--- src/rtl/ultrasonic_scan_scheduler_pkg.sv ---
// Shared types and default timing for the ultrasonic scan scheduler:
// the scheduler state encoding and the production timing defaults.
package ultrasonic_pkg;

    typedef enum logic [2:0] {
        IDLE,
        SELECT,
        TRIGGER,
        WAIT_RISE,
        MEASURE,
        REPORT,
        HOLDOFF
    } state_t;

    localparam int DEF_NUM_SENSORS     = 4;
    localparam int DEF_CLK_PER_US      = 50;
    localparam int DEF_TRIG_US         = 10;
    localparam int DEF_RISE_TIMEOUT_US = 2000;
    localparam int DEF_MAX_ECHO_US     = 30000;
    localparam int DEF_HOLDOFF_US      = 10000;

    localparam int          RESULT_W   = 16;
    localparam logic [15:0] RESULT_SAT = 16'hFFFF;

endpackage

--- src/rtl/ultrasonic_scan_scheduler_if.sv ---
// Result handshake between the scan scheduler (master) and its consumer (slave).
interface ultrasonic_scan_scheduler_if #(
    parameter int ID_W = 2
);
    import ultrasonic_pkg::*;

    logic [RESULT_W-1:0] result_data;
    logic [ID_W-1:0]     result_id;
    logic                result_timeout;
    logic                result_valid;
    logic                result_ready;

    modport master (
        output result_data, result_id, result_timeout, result_valid,
        input  result_ready
    );

    modport slave (
        input  result_data, result_id, result_timeout, result_valid,
        output result_ready
    );

endinterface

--- src/rtl/ultrasonic_scan_scheduler_echo_sync.sv ---
// Two-flop synchronizer for one asynchronous echo line, plus a third stage
// used to detect synchronized rising and falling edges.
module echo_sync (
    input  logic clk,
    input  logic reset,
    input  logic echo_in,
    output logic rise,
    output logic fall
);

    logic [2:0] sync_q;

    always_ff @(posedge clk) begin
        if (reset) begin
            sync_q <= '0;
        end else begin
            sync_q <= {sync_q[1:0], echo_in};
        end
    end

    assign rise = sync_q[1] & ~sync_q[2];
    assign fall = ~sync_q[1] & sync_q[2];

endmodule

--- src/rtl/ultrasonic_scan_scheduler.sv ---
// Round-robin scheduler that shares one echo-width measurement engine across
// several ultrasonic sensors and reports each result through a valid/ready handshake.
module ultrasonic_scan_scheduler
    import ultrasonic_pkg::*;
#(
    parameter int NUM_SENSORS     = DEF_NUM_SENSORS,
    parameter int CLK_PER_US      = DEF_CLK_PER_US,
    parameter int TRIG_US         = DEF_TRIG_US,
    parameter int RISE_TIMEOUT_US = DEF_RISE_TIMEOUT_US,
    parameter int MAX_ECHO_US     = DEF_MAX_ECHO_US,
    parameter int HOLDOFF_US      = DEF_HOLDOFF_US
) (
    input  logic                   clk,
    input  logic                   reset,
    input  logic                   enable,
    input  logic [NUM_SENSORS-1:0] sensor_mask,
    input  logic [NUM_SENSORS-1:0] echo,
    output logic [NUM_SENSORS-1:0] trigger,
    output logic                   busy,
    ultrasonic_scan_scheduler_if.master res
);

    localparam int ID_W = $clog2(NUM_SENSORS);
    localparam int PW   = (CLK_PER_US > 1) ? $clog2(CLK_PER_US) : 1;

    localparam logic [PW-1:0]          PRESC_LAST = PW'(CLK_PER_US - 1);
    localparam logic [15:0]            TRIG_LAST  = 16'(TRIG_US - 1);
    localparam logic [15:0]            RISE_LAST  = 16'(RISE_TIMEOUT_US - 1);
    localparam logic [15:0]            ECHO_LAST  = 16'(MAX_ECHO_US - 1);
    localparam logic [15:0]            HOLD_LAST  = 16'(HOLDOFF_US - 1);
    localparam logic [ID_W-1:0]        LAST_CH    = ID_W'(NUM_SENSORS - 1);
    localparam logic [NUM_SENSORS-1:0] ONE_HOT0   = NUM_SENSORS'(1);

    state_t                 state_q, state_d;
    logic [ID_W-1:0]        sel_q, sel_d, last_q;
    logic [ID_W-1:0]        cand, next_ch;
    logic                   next_found;
    logic [PW-1:0]          presc_q;
    logic [15:0]            us_q;
    logic                   tick;
    logic [15:0]            data_q, data_d;
    logic                   tmo_q, tmo_d;
    logic                   valid_q;
    logic [NUM_SENSORS-1:0] trig_q;
    logic [NUM_SENSORS-1:0] echo_rise, echo_fall;

    for (genvar g = 0; g < NUM_SENSORS; g++) begin : g_sync
        echo_sync u_sync (
            .clk     (clk),
            .reset   (reset),
            .echo_in (echo[g]),
            .rise    (echo_rise[g]),
            .fall    (echo_fall[g])
        );
    end

    assign tick = (presc_q == PRESC_LAST);

    // First masked channel strictly after the last served one, wrapping.
    always_comb begin
        cand       = last_q;
        next_ch    = last_q;
        next_found = 1'b0;
        for (int i = 0; i < NUM_SENSORS; i++) begin
            cand = (cand == LAST_CH) ? '0 : cand + 1'b1;
            if (!next_found && sensor_mask[cand]) begin
                next_ch    = cand;
                next_found = 1'b1;
            end
        end
    end

    always_comb begin
        state_d = state_q;
        sel_d   = sel_q;
        data_d  = data_q;
        tmo_d   = tmo_q;
        unique case (state_q)
            IDLE: begin
                if (enable && next_found) state_d = SELECT;
            end
            SELECT: begin
                if (enable && next_found) begin
                    state_d = TRIGGER;
                    sel_d   = next_ch;
                end else begin
                    state_d = IDLE;
                end
            end
            TRIGGER: begin
                if (tick && us_q == TRIG_LAST) state_d = WAIT_RISE;
            end
            WAIT_RISE: begin
                if (echo_rise[sel_q]) begin
                    state_d = MEASURE;
                end else if (tick && us_q == RISE_LAST) begin
                    state_d = REPORT;
                    data_d  = RESULT_SAT;
                    tmo_d   = 1'b1;
                end
            end
            MEASURE: begin
                // The tick landing on the fall cycle completes the last microsecond.
                if (tick && us_q == ECHO_LAST) begin
                    state_d = REPORT;
                    data_d  = RESULT_SAT;
                    tmo_d   = 1'b1;
                end else if (echo_fall[sel_q]) begin
                    state_d = REPORT;
                    data_d  = us_q + {15'd0, tick};
                    tmo_d   = 1'b0;
                end
            end
            REPORT: begin
                if (valid_q && res.result_ready) state_d = HOLDOFF;
            end
            HOLDOFF: begin
                if (tick && us_q == HOLD_LAST) state_d = SELECT;
            end
            default: state_d = IDLE;
        endcase
    end

    always_ff @(posedge clk) begin
        if (reset) begin
            state_q <= IDLE;
            sel_q   <= '0;
            last_q  <= LAST_CH;
            presc_q <= '0;
            us_q    <= '0;
            data_q  <= '0;
            tmo_q   <= 1'b0;
            valid_q <= 1'b0;
            trig_q  <= '0;
        end else begin
            state_q <= state_d;
            sel_q   <= sel_d;
            data_q  <= data_d;
            tmo_q   <= tmo_d;
            if (state_q == SELECT && state_d == TRIGGER) last_q <= next_ch;
            // Timebase restarts on every state change so each phase is measured from entry.
            if (state_d != state_q) begin
                presc_q <= '0;
                us_q    <= '0;
            end else if (state_q inside {TRIGGER, WAIT_RISE, MEASURE, HOLDOFF}) begin
                presc_q <= tick ? '0 : presc_q + 1'b1;
                if (tick) us_q <= us_q + 16'd1;
            end
            trig_q  <= (state_d == TRIGGER) ? (ONE_HOT0 << sel_d) : '0;
            valid_q <= (state_d == REPORT);
        end
    end

    assign trigger            = trig_q;
    assign busy               = (state_q != IDLE);
    assign res.result_data    = data_q;
    assign res.result_id      = sel_q;
    assign res.result_timeout = tmo_q;
    assign res.result_valid   = valid_q;

endmodule

--- src/flat_wrapper.sv ---
// flat-port wrapper written by rule: the top's interface ports become plain ports
module ultrasonic_scan_scheduler_flat import ultrasonic_pkg::*;
#(
    parameter int NUM_SENSORS     = DEF_NUM_SENSORS,
    parameter int CLK_PER_US      = DEF_CLK_PER_US,
    parameter int TRIG_US         = DEF_TRIG_US,
    parameter int RISE_TIMEOUT_US = DEF_RISE_TIMEOUT_US,
    parameter int MAX_ECHO_US     = DEF_MAX_ECHO_US,
    parameter int HOLDOFF_US      = DEF_HOLDOFF_US
)
  (clk, reset, enable, sensor_mask, echo, trigger, busy, res_result_data, res_result_id, res_result_timeout, res_result_valid, res_result_ready);
  ultrasonic_scan_scheduler_if #(.ID_W(2)) res_i ();
  input  logic clk;
  input  logic reset;
  input  logic enable;
  input  logic [NUM_SENSORS-1:0] sensor_mask;
  input  logic [NUM_SENSORS-1:0] echo;
  output logic [NUM_SENSORS-1:0] trigger;
  output logic busy;
  output wire logic [$bits(res_i.result_data)-1:0] res_result_data;
  output wire logic [$bits(res_i.result_id)-1:0] res_result_id;
  output wire logic [$bits(res_i.result_timeout)-1:0] res_result_timeout;
  output wire logic [$bits(res_i.result_valid)-1:0] res_result_valid;
  input wire logic [$bits(res_i.result_ready)-1:0] res_result_ready;
  assign res_result_data = res_i.result_data;
  assign res_result_id = res_i.result_id;
  assign res_result_timeout = res_i.result_timeout;
  assign res_result_valid = res_i.result_valid;
  assign res_i.result_ready = res_result_ready;
  ultrasonic_scan_scheduler #(.NUM_SENSORS(NUM_SENSORS), .CLK_PER_US(CLK_PER_US), .TRIG_US(TRIG_US), .RISE_TIMEOUT_US(RISE_TIMEOUT_US), .MAX_ECHO_US(MAX_ECHO_US), .HOLDOFF_US(HOLDOFF_US)) u_core (.clk(clk), .reset(reset), .enable(enable), .sensor_mask(sensor_mask), .echo(echo), .trigger(trigger), .busy(busy), .res(res_i));
endmodule
--- config.mk ---
export PLATFORM = asap7
export DESIGN_NAME = ultrasonic_scan_scheduler_flat
export DESIGN_NICKNAME = d
export VERILOG_FILES = /design/src/rtl/ultrasonic_scan_scheduler_pkg.sv /design/src/rtl/ultrasonic_scan_scheduler_if.sv /design/src/rtl/ultrasonic_scan_scheduler_echo_sync.sv /design/src/rtl/ultrasonic_scan_scheduler.sv /design/src/flat_wrapper.sv
export SDC_FILE = /design/constraint.sdc
export NUM_CORES = 1
export LEC_CHECK = 0
export ABC_AREA = 1
export BUFFER_PORTS_ARGS = -buffer_cell BUFx2_ASAP7_75t_R
export CAP_MARGIN = 20
export CORE_MARGIN = 1.2
export CORE_UTILIZATION = 45
export CORNER = BC
export CTS_CLUSTER_SIZE = 40
export DETAILED_ROUTE_END_ITERATION = 12
export PLACE_DENSITY = 0.73
export SLEW_MARGIN = 20
export SYNTH_ARGS = -nofsm -noshare
export SYNTH_HDL_FRONTEND = slang
export SYNTH_HIERARCHICAL = 1
export SYNTH_MINIMUM_KEEP_SIZE = 0
export SYNTH_SLANG_ARGS = --single-unit
--- constraint.sdc ---
# times in ps, capacitances in fF
create_clock -name clk -period 290 [get_ports clk]
set_input_delay 29 -clock clk [delete_from_list [all_inputs] [get_ports clk]]
set_output_delay 29 -clock clk [all_outputs]
set_load 0.5 [all_outputs]
---- Word-level counts from Yosys, hierarchy flattened ----
Index checks and enable logic that the tools add are counted.
storage, ports and cells
  register bits ........................... 63
  output and inout port bits .............. 25
operators by class
  add/sub/neg operators ................... 7
  order comparisons ....................... 5
  equality and inequality tests ........... 21
  shift operators ......................... 1
  muxes and demuxes ....................... 47
  bitwise gates (word level) .............. 17
  reductions and logical operators ........ 21
operators with widths
  kind                     count
  $mux W16                 4
  $pmux W16 S2             1
  $mux W3                  8
  $mux W2                  11
  $pmux W3 S7              1
  $add A16 B1 Y16          1
  $add A16 B1 Y16 const B  1
  $eq A16 B11 Y1 const B   1
  $eq A16 B14 Y1 const B   1
  $eq A16 B15 Y1 const B   1
  $eq A16 B4 Y1 const B    1
  $lt A2 B3 Y1 const B     5
  $mux W1                  14
  $bmux W1 S2              6
  $eq A3 B3 Y1 const B     4
  $logic_and A1 B1 Y1      10
  $eq A3 B2 Y1 const B     3
  $not A1 Y1               9
  $add A2 B1 Y2 const B    4
  $and A1 B1 Y1            8
  $eq A2 B2 Y1 const B     4
  $add A6 B1 Y6 const B    1
  $eq A6 B6 Y1 const B     1
  $mux W6                  1
  other kinds (15)         18

---- Logic depth before layout (Yosys ltp) ----
Gate-level depths: netlist of run 1.
  word-level depth ........................ 20
  mapped depth ............................ 14
  gate-level depth less buffers ........... 12

---- Hierarchy ----
Netlist of run 1, hierarchy kept.
by module, submodules not included
  module                     instances  cells an instance  area each (µm²)  sequential area each (µm²)
  ultrasonic_scan_scheduler  1          456                57.387           14.872
  echo_sync                  4          11                 1.531            0.875

---- Least setup slack after synthesis of run 1 ----
OpenSTA, ideal clock, no wires.
  kind .................................... reg-to-reg
  start point ............................. register u_core.last_q[0]
  end point ............................... register u_core.presc_q[0]
  library setup time ...................... 14.9 ps
  arrival time ............................ 240.5 ps
  data required time ...................... 275.1 ps
  path slack .............................. 34.6 ps
  stages on the path, launching flop included .. 13
  path buffers ............................ 2
  period minus slack after synthesis ...... 255.4 ps
  path through ............................ DFFHQNx1 > BUFx12f > XNOR2x1 > INVx4 > NOR2x2 > OAI21x1 > OAI21x1 > NOR2x2 > NOR2x2 > AOI21x1 > NAND2x2 > BUFx12f > NOR3x2
on the way
  word-level cells in the longest chain between the ends .. 19
ends and longest elaborated chain
  what                                                    RTL line                                                          text
  from (decl)                                             ultrasonic_scan_scheduler.sv:35                                   logic [ID_W-1:0] sel_q, sel_d, last_q;
  from (signal assigned)                                  ultrasonic_scan_scheduler.sv:140                                  if (state_q == SELECT && state_d == TRIGGER) last_q <= next_ch;
  $add A2 B1 Y2 / $eq A2 B2 Y1 (equally long branches)    ultrasonic_scan_scheduler.sv:65                                   cand = (cand == LAST_CH) ? '0 : cand + 1'b1;
  $mux W2 (*)                                             ultrasonic_scan_scheduler.sv:65
  branches (longest 11 deep; another with $add A2 B1 Y2)  n/a
  $mux W1 (*)                                             ultrasonic_scan_scheduler.sv:66                                   if (!next_found && sensor_mask[cand]) begin
  $logic_and A1 B1 Y1 (*)                                 ultrasonic_scan_scheduler.sv:80, ultrasonic_scan_scheduler.sv:83
  $mux W3 / $mux W2 (equally long branches)               ultrasonic_scan_scheduler.sv:80, ultrasonic_scan_scheduler.sv:83
  $pmux W3 S7 (*)                                         ultrasonic_scan_scheduler.sv:78                                   unique case (state_q)
  $ne A3 B3 Y1 (*)                                        ultrasonic_scan_scheduler.sv:142                                  if (state_d != state_q) begin
  $reduce_or A2 Y1 (no source line) (*)                   n/a
  to (signal assigned)                                    ultrasonic_scan_scheduler.sv:146                                  presc_q <= tick ? '0 : presc_q + 1'b1;
  to (decl)                                               ultrasonic_scan_scheduler.sv:38                                   logic [PW-1:0] presc_q;
Mark *: on every way between the ends. The select of a mux whose other input is x is not followed.
A chain may end at the register's enable or synchronous reset.

---- Final worst setup path of run 1 ----
  start point ............................. register u_core.last_q[0]
  end point ............................... register u_core.presc_q[5]
The elaborated chain is that of the path after synthesis.

==> results.json, run 1 <==
{
  "synth_top_area_frac": 0.2893,
  "peakVddDrop_v": 0.004095,
  "crit_family": "simple AND/OR/NAND/NOR gates",
  "fin_crit_sh": 0.9525,
  "die-area_sq_um": 203.9,
  "hold_path.startpoint": "echo[3]",
  "nets": 566,
  "cp_num_buf_inv": 2,
  "chipWidth_microns": 14.28,
  "end_kind": "flop",
  "io_buffers": 36,
  "yosysMostFrequentCell": "INVx1",
  "critPathLaunchType": "flop",
  "synthXorXnorAreaFrac": 0.06589,
  "synth_comb_area_leader": "simple AND/OR/NAND/NOR gates",
  "area_growth_syn_to_layout_pct": 12.31,
  "layout-drive-gt1-share": 0.3488,
  "multi_input_area_sq_um": 39.16,
  "ys.flop_type": "DFFHQNx1",
  "cp_max_fo": 13,
  "grt-ovfl-total": 0,
  "grt_max_degree": 23,
  "critPathRequiredTime_ps": 325,
  "diodes": 0,
  "netlist_instances": 500,
  "relSlewSlack": 0.7170,
  "ys_seq_area_frac": 0.2893,
  "path_cells": "XNOR2x1, INVx4, NOR2x1, OAI21x1, OAI21x1, NOR2x2, NOR2x2, AOI21x1, NAND2x2, BUFx6f, NOR3x1",
  "r2r_start": "u_core/last_q[0]$_SDFFE_PP1P_",
  "utilization": 0.5195,
  "synth.top_cells.by_count": "INVx1, NOR2x1, DFFHQNx1, NAND2x1, OA21x2",
  "hpwl_microns": 832.3,
  "arrival_ps": 311,
  "num_vias": 3951,
  "grt_first_pass_wirelength_microns": 1710,
  "syn_nets": 512,
  "yosysWarnings": 37,
  "cts.sinks": 63,
  "maxCapViolations": 0,
  "place_ws_ps": 10.77,
  "power_density_nw_per_um2": 11770,
  "synth_compound_area_frac": 0.1435,
  "worstMarginPinSlew_ps": 90.55,
  "finalMaxSlewViolations": 0,
  "crit_type": "flop to flop",
  "wl_per_cell_microns": 1.584,
  "fin_total_pwr_uw": 839.2,
  "hold_viol": 0,
  "dr.pass1.iters": 4,
  "synthSimpleGateAreaFrac": 0.4073,
  "async_flop_share": 0,
  "insertion_delay_ps": 46,
  "yosys.area_share.adder": 0,
  "cts_buffers": 9,
  "cts_max_level": 3,
  "slowest_stage": "DFFHQNx2",
  "antenna_left": 0,
  "p_leak_nw": 44.53,
  "num-fill-cells": 725,
  "drt-vias-per-instance": 6.126,
  "cts_buffer_depth": 2,
  "cts_root_buffer": "BUFx4",
  "ys_ff_latch": 63,
  "hp-class": "input pin to flop",
  "die_h_microns": 14.28,
  "drt-total-wl_microns": 1022,
  "crit_start": "u_core/last_q[0]$_SDFFE_PP1P_",
  "area.sequential_sq_um": 18.39,
  "globalplace.congestion": 0.5844,
  "grtUsageTotal": 0.06367,
  "setup_violations": 0,
  "drc_errors": 0,
  "start_util": 0.4626,
  "max_freq_mhz": 3620,
  "cts_tree": "built",
  "rsz0062_at_grt": "false",
  "synth_area_leader_cell": "DFFHQNx1",
  "fin_skew_ps": 2.748,
  "synth_area_leaders": "DFFHQNx1, NOR3x2, NOR2x1",
  "cts_setup_buffers": 0,
  "postLayoutSetupSlackWorst_ps": 13.79,
  "synth_cell_types": 32,
  "netlist_area_sq_um": 63.51,
  "rows": 43,
  "status": "completed",
  "max_stage_delay_ps": 62,
  "core_area_sq_um": 137.3,
  "ios": 37,
  "hold-worst-slack_ps": 2.811,
  "fin_crit_ps": 276.2,
  "grt_pass1_vias": 3707,
  "drt_iter0_drc": 85,
  "tns_ps": 0,
  "synth_area_per_cell_sq_um": 0.1270,
  "cts.clk_slew.worst_paths_ps": 16
}
[layout make-up]
type | instances | share of cell area
well taps | 86 | 0.03516
multi-input cells | 333 | 0.5491
clock inverters | 2 | 0.002044
inverters | 88 | 0.05662
repair buffers | 59 | 0.06725
clock buffers | 14 | 0.03209
flip-flops and latches | 63 | 0.2578
[worst register-to-register path, stage delays in order (launching register included)]
cell and delay [ps]:
DFFHQNx2 62, XNOR2x1 36, INVx4 14, NOR2x1 14, OAI21x1 13, OAI21x1 14
NOR2x2 20, NOR2x2 15, AOI21x1 15, NAND2x2 14, BUFx6f 25, NOR3x1 24
[sequential cells by signal (all words and copies together) (netlist names)]
| register | count |
|---|---|
| u_core/g_sync.u_sync/sync_q | 12 |
| u_core/trigger | 4 |
| u_core/presc_q | 6 |
| u_core/us_q | 16 |
| u_core/res.result_id | 2 |
| u_core/res.result_valid | 1 |
| u_core/res.result_timeout | 1 |
| u_core/res.result_data | 16 |
| u_core/state_q | 3 |
| u_core/last_q | 2 |
[placed cells by master, fill, tap and decap left out, types with 15 or more instances in the layout]
| master | instances |
|---|---|
| INVx1 | 77 |
| NOR2x1 | 66 |
| NAND2x1 | 63 |
| DFFHQNx1 | 62 |
| BUFx2 | 41 |
| OA21x2 | 26 |
| XOR2x2 | 23 |
| NOR3x2 | 20 |
| AND2x2 | 19 |
| AND3x1 | 19 |
| OAI21x1 | 18 |
| AOI21x1 | 15 |
[per-stage QoR]
step                cells  cell area [sq um]
floorplan             500              63.51
global placement      624              68.51
detailed placement    624              68.51
CTS                   644              71.24
global route          645              71.33
finish                645              71.33
[what timing repair did]
| item | 4_1_cts | 5_1_grt |
|---|---|---|
| endpoints found under the setup margin | 0 | 6 |
| endpoints found under the hold margin | 4 | 1 |
| hold buffers | 4 | 1 |
| gates resized for setup | 0 | 1 |
[final timing paths]
| check | slack (ps) | to | cells past startpoint |
|---|---|---|---|
| max | 14 | u_core/presc_q[5]$_SDFFE_PP0P_ | 11 |
| min reg2reg | 33 | u_core/g_sync[1].u_sync/sync_q[1]$_SDFF_PP0_ | 1 |
| min | 3 | u_core/g_sync[3].u_sync/sync_q[0]$_SDFF_PP0_ | 4 |
| max reg2reg | 14 | u_core/presc_q[5]$_SDFFE_PP0P_ | 11 |
[kinds of logic (layout without fill, tap and decap cells)]
group | Yosys count | after routing
DFF | 63 | 63
AOI/OAI and AO/OA | 80 | 80
xor gates and xnor gates | 26 | 26
and+or+nand+nor | 227 | 227
buffers and inverters | 104 | 163
[metal layers]
layer | track usage | vias to the layer above | wire length, microns | share of wire
M6 | 0 | 0 | 0 | 0
M7 | 0 | - | 0 | 0
M3 | 0.1213 | 159 | 485 | 0.47
M5 | 0.01867 | 0 | 25 | 0.024
M2 | 0.1493 | 2116 | 443 | 0.43
M1 | - | 1646 | - | -
M4 | 0.02094 | 30 | 67 | 0.066
[report_power, final]
part / switching, mW / total, mW / internal, mW
logic: 0.107 / 0.159 / 0.0520
registers: 0.00738 / 0.341 / 0.334
clock network: 0.123 / 0.338 / 0.215
No activity file was read; power rests on OpenSTA's default activity.
==> run 2, diff against run 1 <==
- PLACE_DENSITY: 0.73 -> 0.72
- SYNTH_HIERARCHICAL: 1 -> default
- SYNTH_MINIMUM_KEEP_SIZE: 0 -> default
==> results.json, run 2 <==
{
  "hpwl_microns": 879.5,
  "drt-total-wl_microns": 1107,
  "synth_area_leader_cell": "DFFHQNx1",
  "ys.flop_type": "DFFHQNx1",
  "fin_crit_ps": 269.0,
  "num_vias": 3938,
  "rows": 44,
  "chipWidth_microns": 14.45,
  "grt-ovfl-total": 0,
  "slowest_stage": "DFFHQNx1",
  "placed_area_sq_um": 68.93,
  "critPathRequiredTime_ps": 323,
  "reg2reg_to": "u_core.us_q[7]$_SDFFE_PP0P_",
  "ys_ff_latch": 63,
  "synth.top_cells.by_count": "INVx1, DFFHQNx1, NOR2x1, NAND2x1",
  "hold_path_depth": 3,
  "intPower_uw": 544.3,
  "hp-class": "input pin to flop",
  "power_density_nw_per_um2": 10880,
  "power_frac_seq": 0.442,
  "globalplace.congestion": 0.5629,
  "r2r_start": "u_core.presc_q[1]$_SDFFE_PP0P_",
  "peakVddDrop_v": 0.002496,
  "diodes": 0,
  "multi_input_area_sq_um": 40.63,
  "tns_ps": 0,
  "worst-r2r-setup-slack_ps": 21,
  "p_leak_nw": 43.64,
  "maxCapViolations": 0,
  "drc_errors": 0,
  "switching_share": 0.2970,
  "stdcell_area_sq_um": 71.15,
  "cp.depth": 12,
  "cts_max_level": 3,
  "relSlewSlack": 0.7587,
  "reg2reg_depth": 12,
  "max_stage_delay_ps": 48,
  "num-fill-cells": 671,
  "place_ws_ps": 25.17,
  "fin_skew_ps": 3.265,
  "arrival_ps": 302,
  "syn_nets": 509,
  "fin_crit_sh": 0.9276,
  "ys_seq_area_frac": 0.2813,
  "start_util": 0.4585,
  "synth_area_leaders": "DFFHQNx1, NOR3x2, NOR2x1",
  "setup_violations": 0,
  "layout-drive-gt1-share": 0.3376,
  "cts_setup_buffers": 0,
  "synth_cell_types": 32,
  "cp_common_cell": "NAND2x1",
  "drt_iter0_drc": 64,
  "yosysMostFrequentCell": "INVx1",
  "die_h_microns": 14.45,
  "hold_path.startpoint": "echo[0]",
  "final_common_cell": "INVx1",
  "dr.pass1.iters": 4,
  "netlist_instances": 497,
  "netlist_area_sq_um": 65.30,
  "nets": 550,
  "end_kind": "flop",
  "drt-vias-per-instance": 6.251,
  "async_flop_share": 0,
  "crit_family": "simple AND/OR/NAND/NOR gates",
  "p_clk_frac": 0.363,
  "cts_tree": "built",
  "cts.sinks": 63,
  "critPathLaunchType": "flop",
  "grt_max_degree": 26,
  "finalMaxSlewViolations": 0,
  "hold_viol": 0,
  "cp_num_buf_inv": 2,
  "cts_root_buffer": "BUFx4",
  "path_cells": "INVx1, NOR2x1, NAND3x2, NOR2x2, NAND2x1, NAND2x1, NAND2x1, OAI21x1, NOR2x1, NAND2x2, BUFx6f, NOR3x1",
  "grtUsageTotal": 0.06834,
  "max_freq_mhz": 3717,
  "crit_type": "flop to flop",
  "yosysWarnings": 1,
  "synth_area_per_cell_sq_um": 0.1314,
  "ios": 37,
  "area_growth_syn_to_layout_pct": 8.953,
  "power.switching_uw": 229.9,
  "status": "completed",
  "grt_first_pass_wirelength_microns": 1854,
  "p_comb_frac": 0.195,
  "cts.clk_slew.worst_paths_ps": 16,
  "insertion_delay_ps": 47,
  "layout_common_cells": "INVx1, DFFHQNx1, NOR2x1, NAND2x1, BUFx2",
  "grt_pass1_vias": 3899,
  "postLayoutSetupSlackWorst_ps": 20.99,
  "cts_buffers": 9,
  "rsz0062_at_grt": "false",
  "worstMarginPinSlew_ps": 77.21,
  "fin_total_pwr_uw": 774.3,
  "cp_max_fo": 14,
  "wl_per_cell_microns": 1.757,
  "area.sequential_sq_um": 18.37,
  "io_buffers": 36,
  "hold_path_end": "u_core.g_sync[0].u_sync.sync_q[0]$_SDFF_PP0_",
  "cts_buffer_depth": 2,
  "die-area_sq_um": 208.7,
  "synth_top_area_frac": 0.2813,
  "antenna_left": 0,
  "core_area_sq_um": 142.4
}
## run 2: cell types whose count changed after synthesis, sizes merged, moves of 3 or more
cell,previous run,this run
AOI21,15,19
OA21,26,19
AOI221,5,8
NAND3,6,10
AND2,19,24
INV,88,80
AO21,12,22
BUF,16,21
NAND2,66,57
OAI21,18,23
NOR2,74,67
OR2,5,0
## run 2: through the flow
| stage | hold WS [ps] | utilization | instances |
|---|---|---|---|
| 2_1_floorplan | 31.15 | - | 497 |
| 3_3_place_gp | 33.37 | 0.4840 | 611 |
| 3_5_place_dp | 33.76 | 0.4840 | 611 |
| 4_1_cts | 4.482 | 0.4996 | 630 |
| 5_1_grt | 2.534 | 0.4996 | 630 |
| 6_report | 5.516 | 0.4996 | 630 |
## run 2: worst max path at each step
| stage | from | to | slack, ps |
|---|---|---|---|
| final | u_core.presc_q[1]$_SDFFE_PP0P_ | u_core.us_q[7]$_SDFFE_PP0P_ | 21 |
| after global routing | u_core.state_q[2]$_SDFF_PP0_ | u_core.us_q[7]$_SDFFE_PP0P_ | 8 |
| after CTS | u_core.presc_q[1]$_SDFFE_PP0P_ | u_core.us_q[7]$_SDFFE_PP0P_ | 25 |
| after detailed placement | u_core.last_q[1]$_SDFFE_PP1P_ | u_core.us_q[7]$_SDFFE_PP0P_ | 25 |
| after global placement | u_core.presc_q[1]$_SDFFE_PP0P_ | u_core.us_q[7]$_SDFFE_PP0P_ | 27 |
| after floorplan | u_core.last_q[0]$_SDFFE_PP1P_ | u_core.presc_q[0]$_SDFFE_PP0P_ | 41 |
## run 2: worst reg2reg max path, stage by stage, from the launching register on
cell,delay (ps)
DFFHQNx1,48
INVx1,13
NOR2x1,14
NAND3x2,28
NOR2x2,26
NAND2x1,25
NAND2x1,10
NAND2x1,11
OAI21x1,9
NOR2x1,14
NAND2x2,8
BUFx6f,21
NOR3x1,29
## run 2: logic make-up after synthesis
family | Yosys count | synth area share
simple gates | 214 | 0.3954
buf+inv | 101 | 0.09645
compound gates | 93 | 0.1628
flops | 63 | 0.2813
xor+xnor | 26 | 0.06408
## run 2: timing repair
| action | 4_1_cts | 5_1_grt |
|---|---|---|
| hold endpoints to repair | 4 | 0 |
| hold buffers | 4 | 0 |
| gates resized for setup | 0 | 0 |
| setup endpoints to repair | 0 | 0 |
## run 2: power by group through the flow
stage | combinational [mW] | sequential, mW | clock (mW)
after floorplan | 0.150 | 0.351 | 0
final | 0.151 | 0.342 | 0.281
after CTS | 0.152 | 0.342 | 0.283
after detailed placement | 0.151 | 0.354 | 0
after global placement | 0.149 | 0.354 | 0
after global routing | 0.158 | 0.342 | 0.294
## run 2: area by class of cell
type,instances,area share
clock buffer,14,0.02602
multi-input combinational,333,0.5711
timing repair buffer,51,0.05615
sequential,63,0.2582
tap,88,0.03607
inverter,80,0.05143
clock inverter,1,0.001025
## run 2: per-layer routing
metal | track usage | vias to the layer above | routed length (microns)
M7 | 0 | - | 0
M6 | 0 | 0 | 0
M5 | 0.01981 | 0 | 27
M4 | 0.02011 | 31 | 69
M3 | 0.1309 | 146 | 533
M2 | 0.1620 | 2129 | 477
M1 | - | 1632 | -
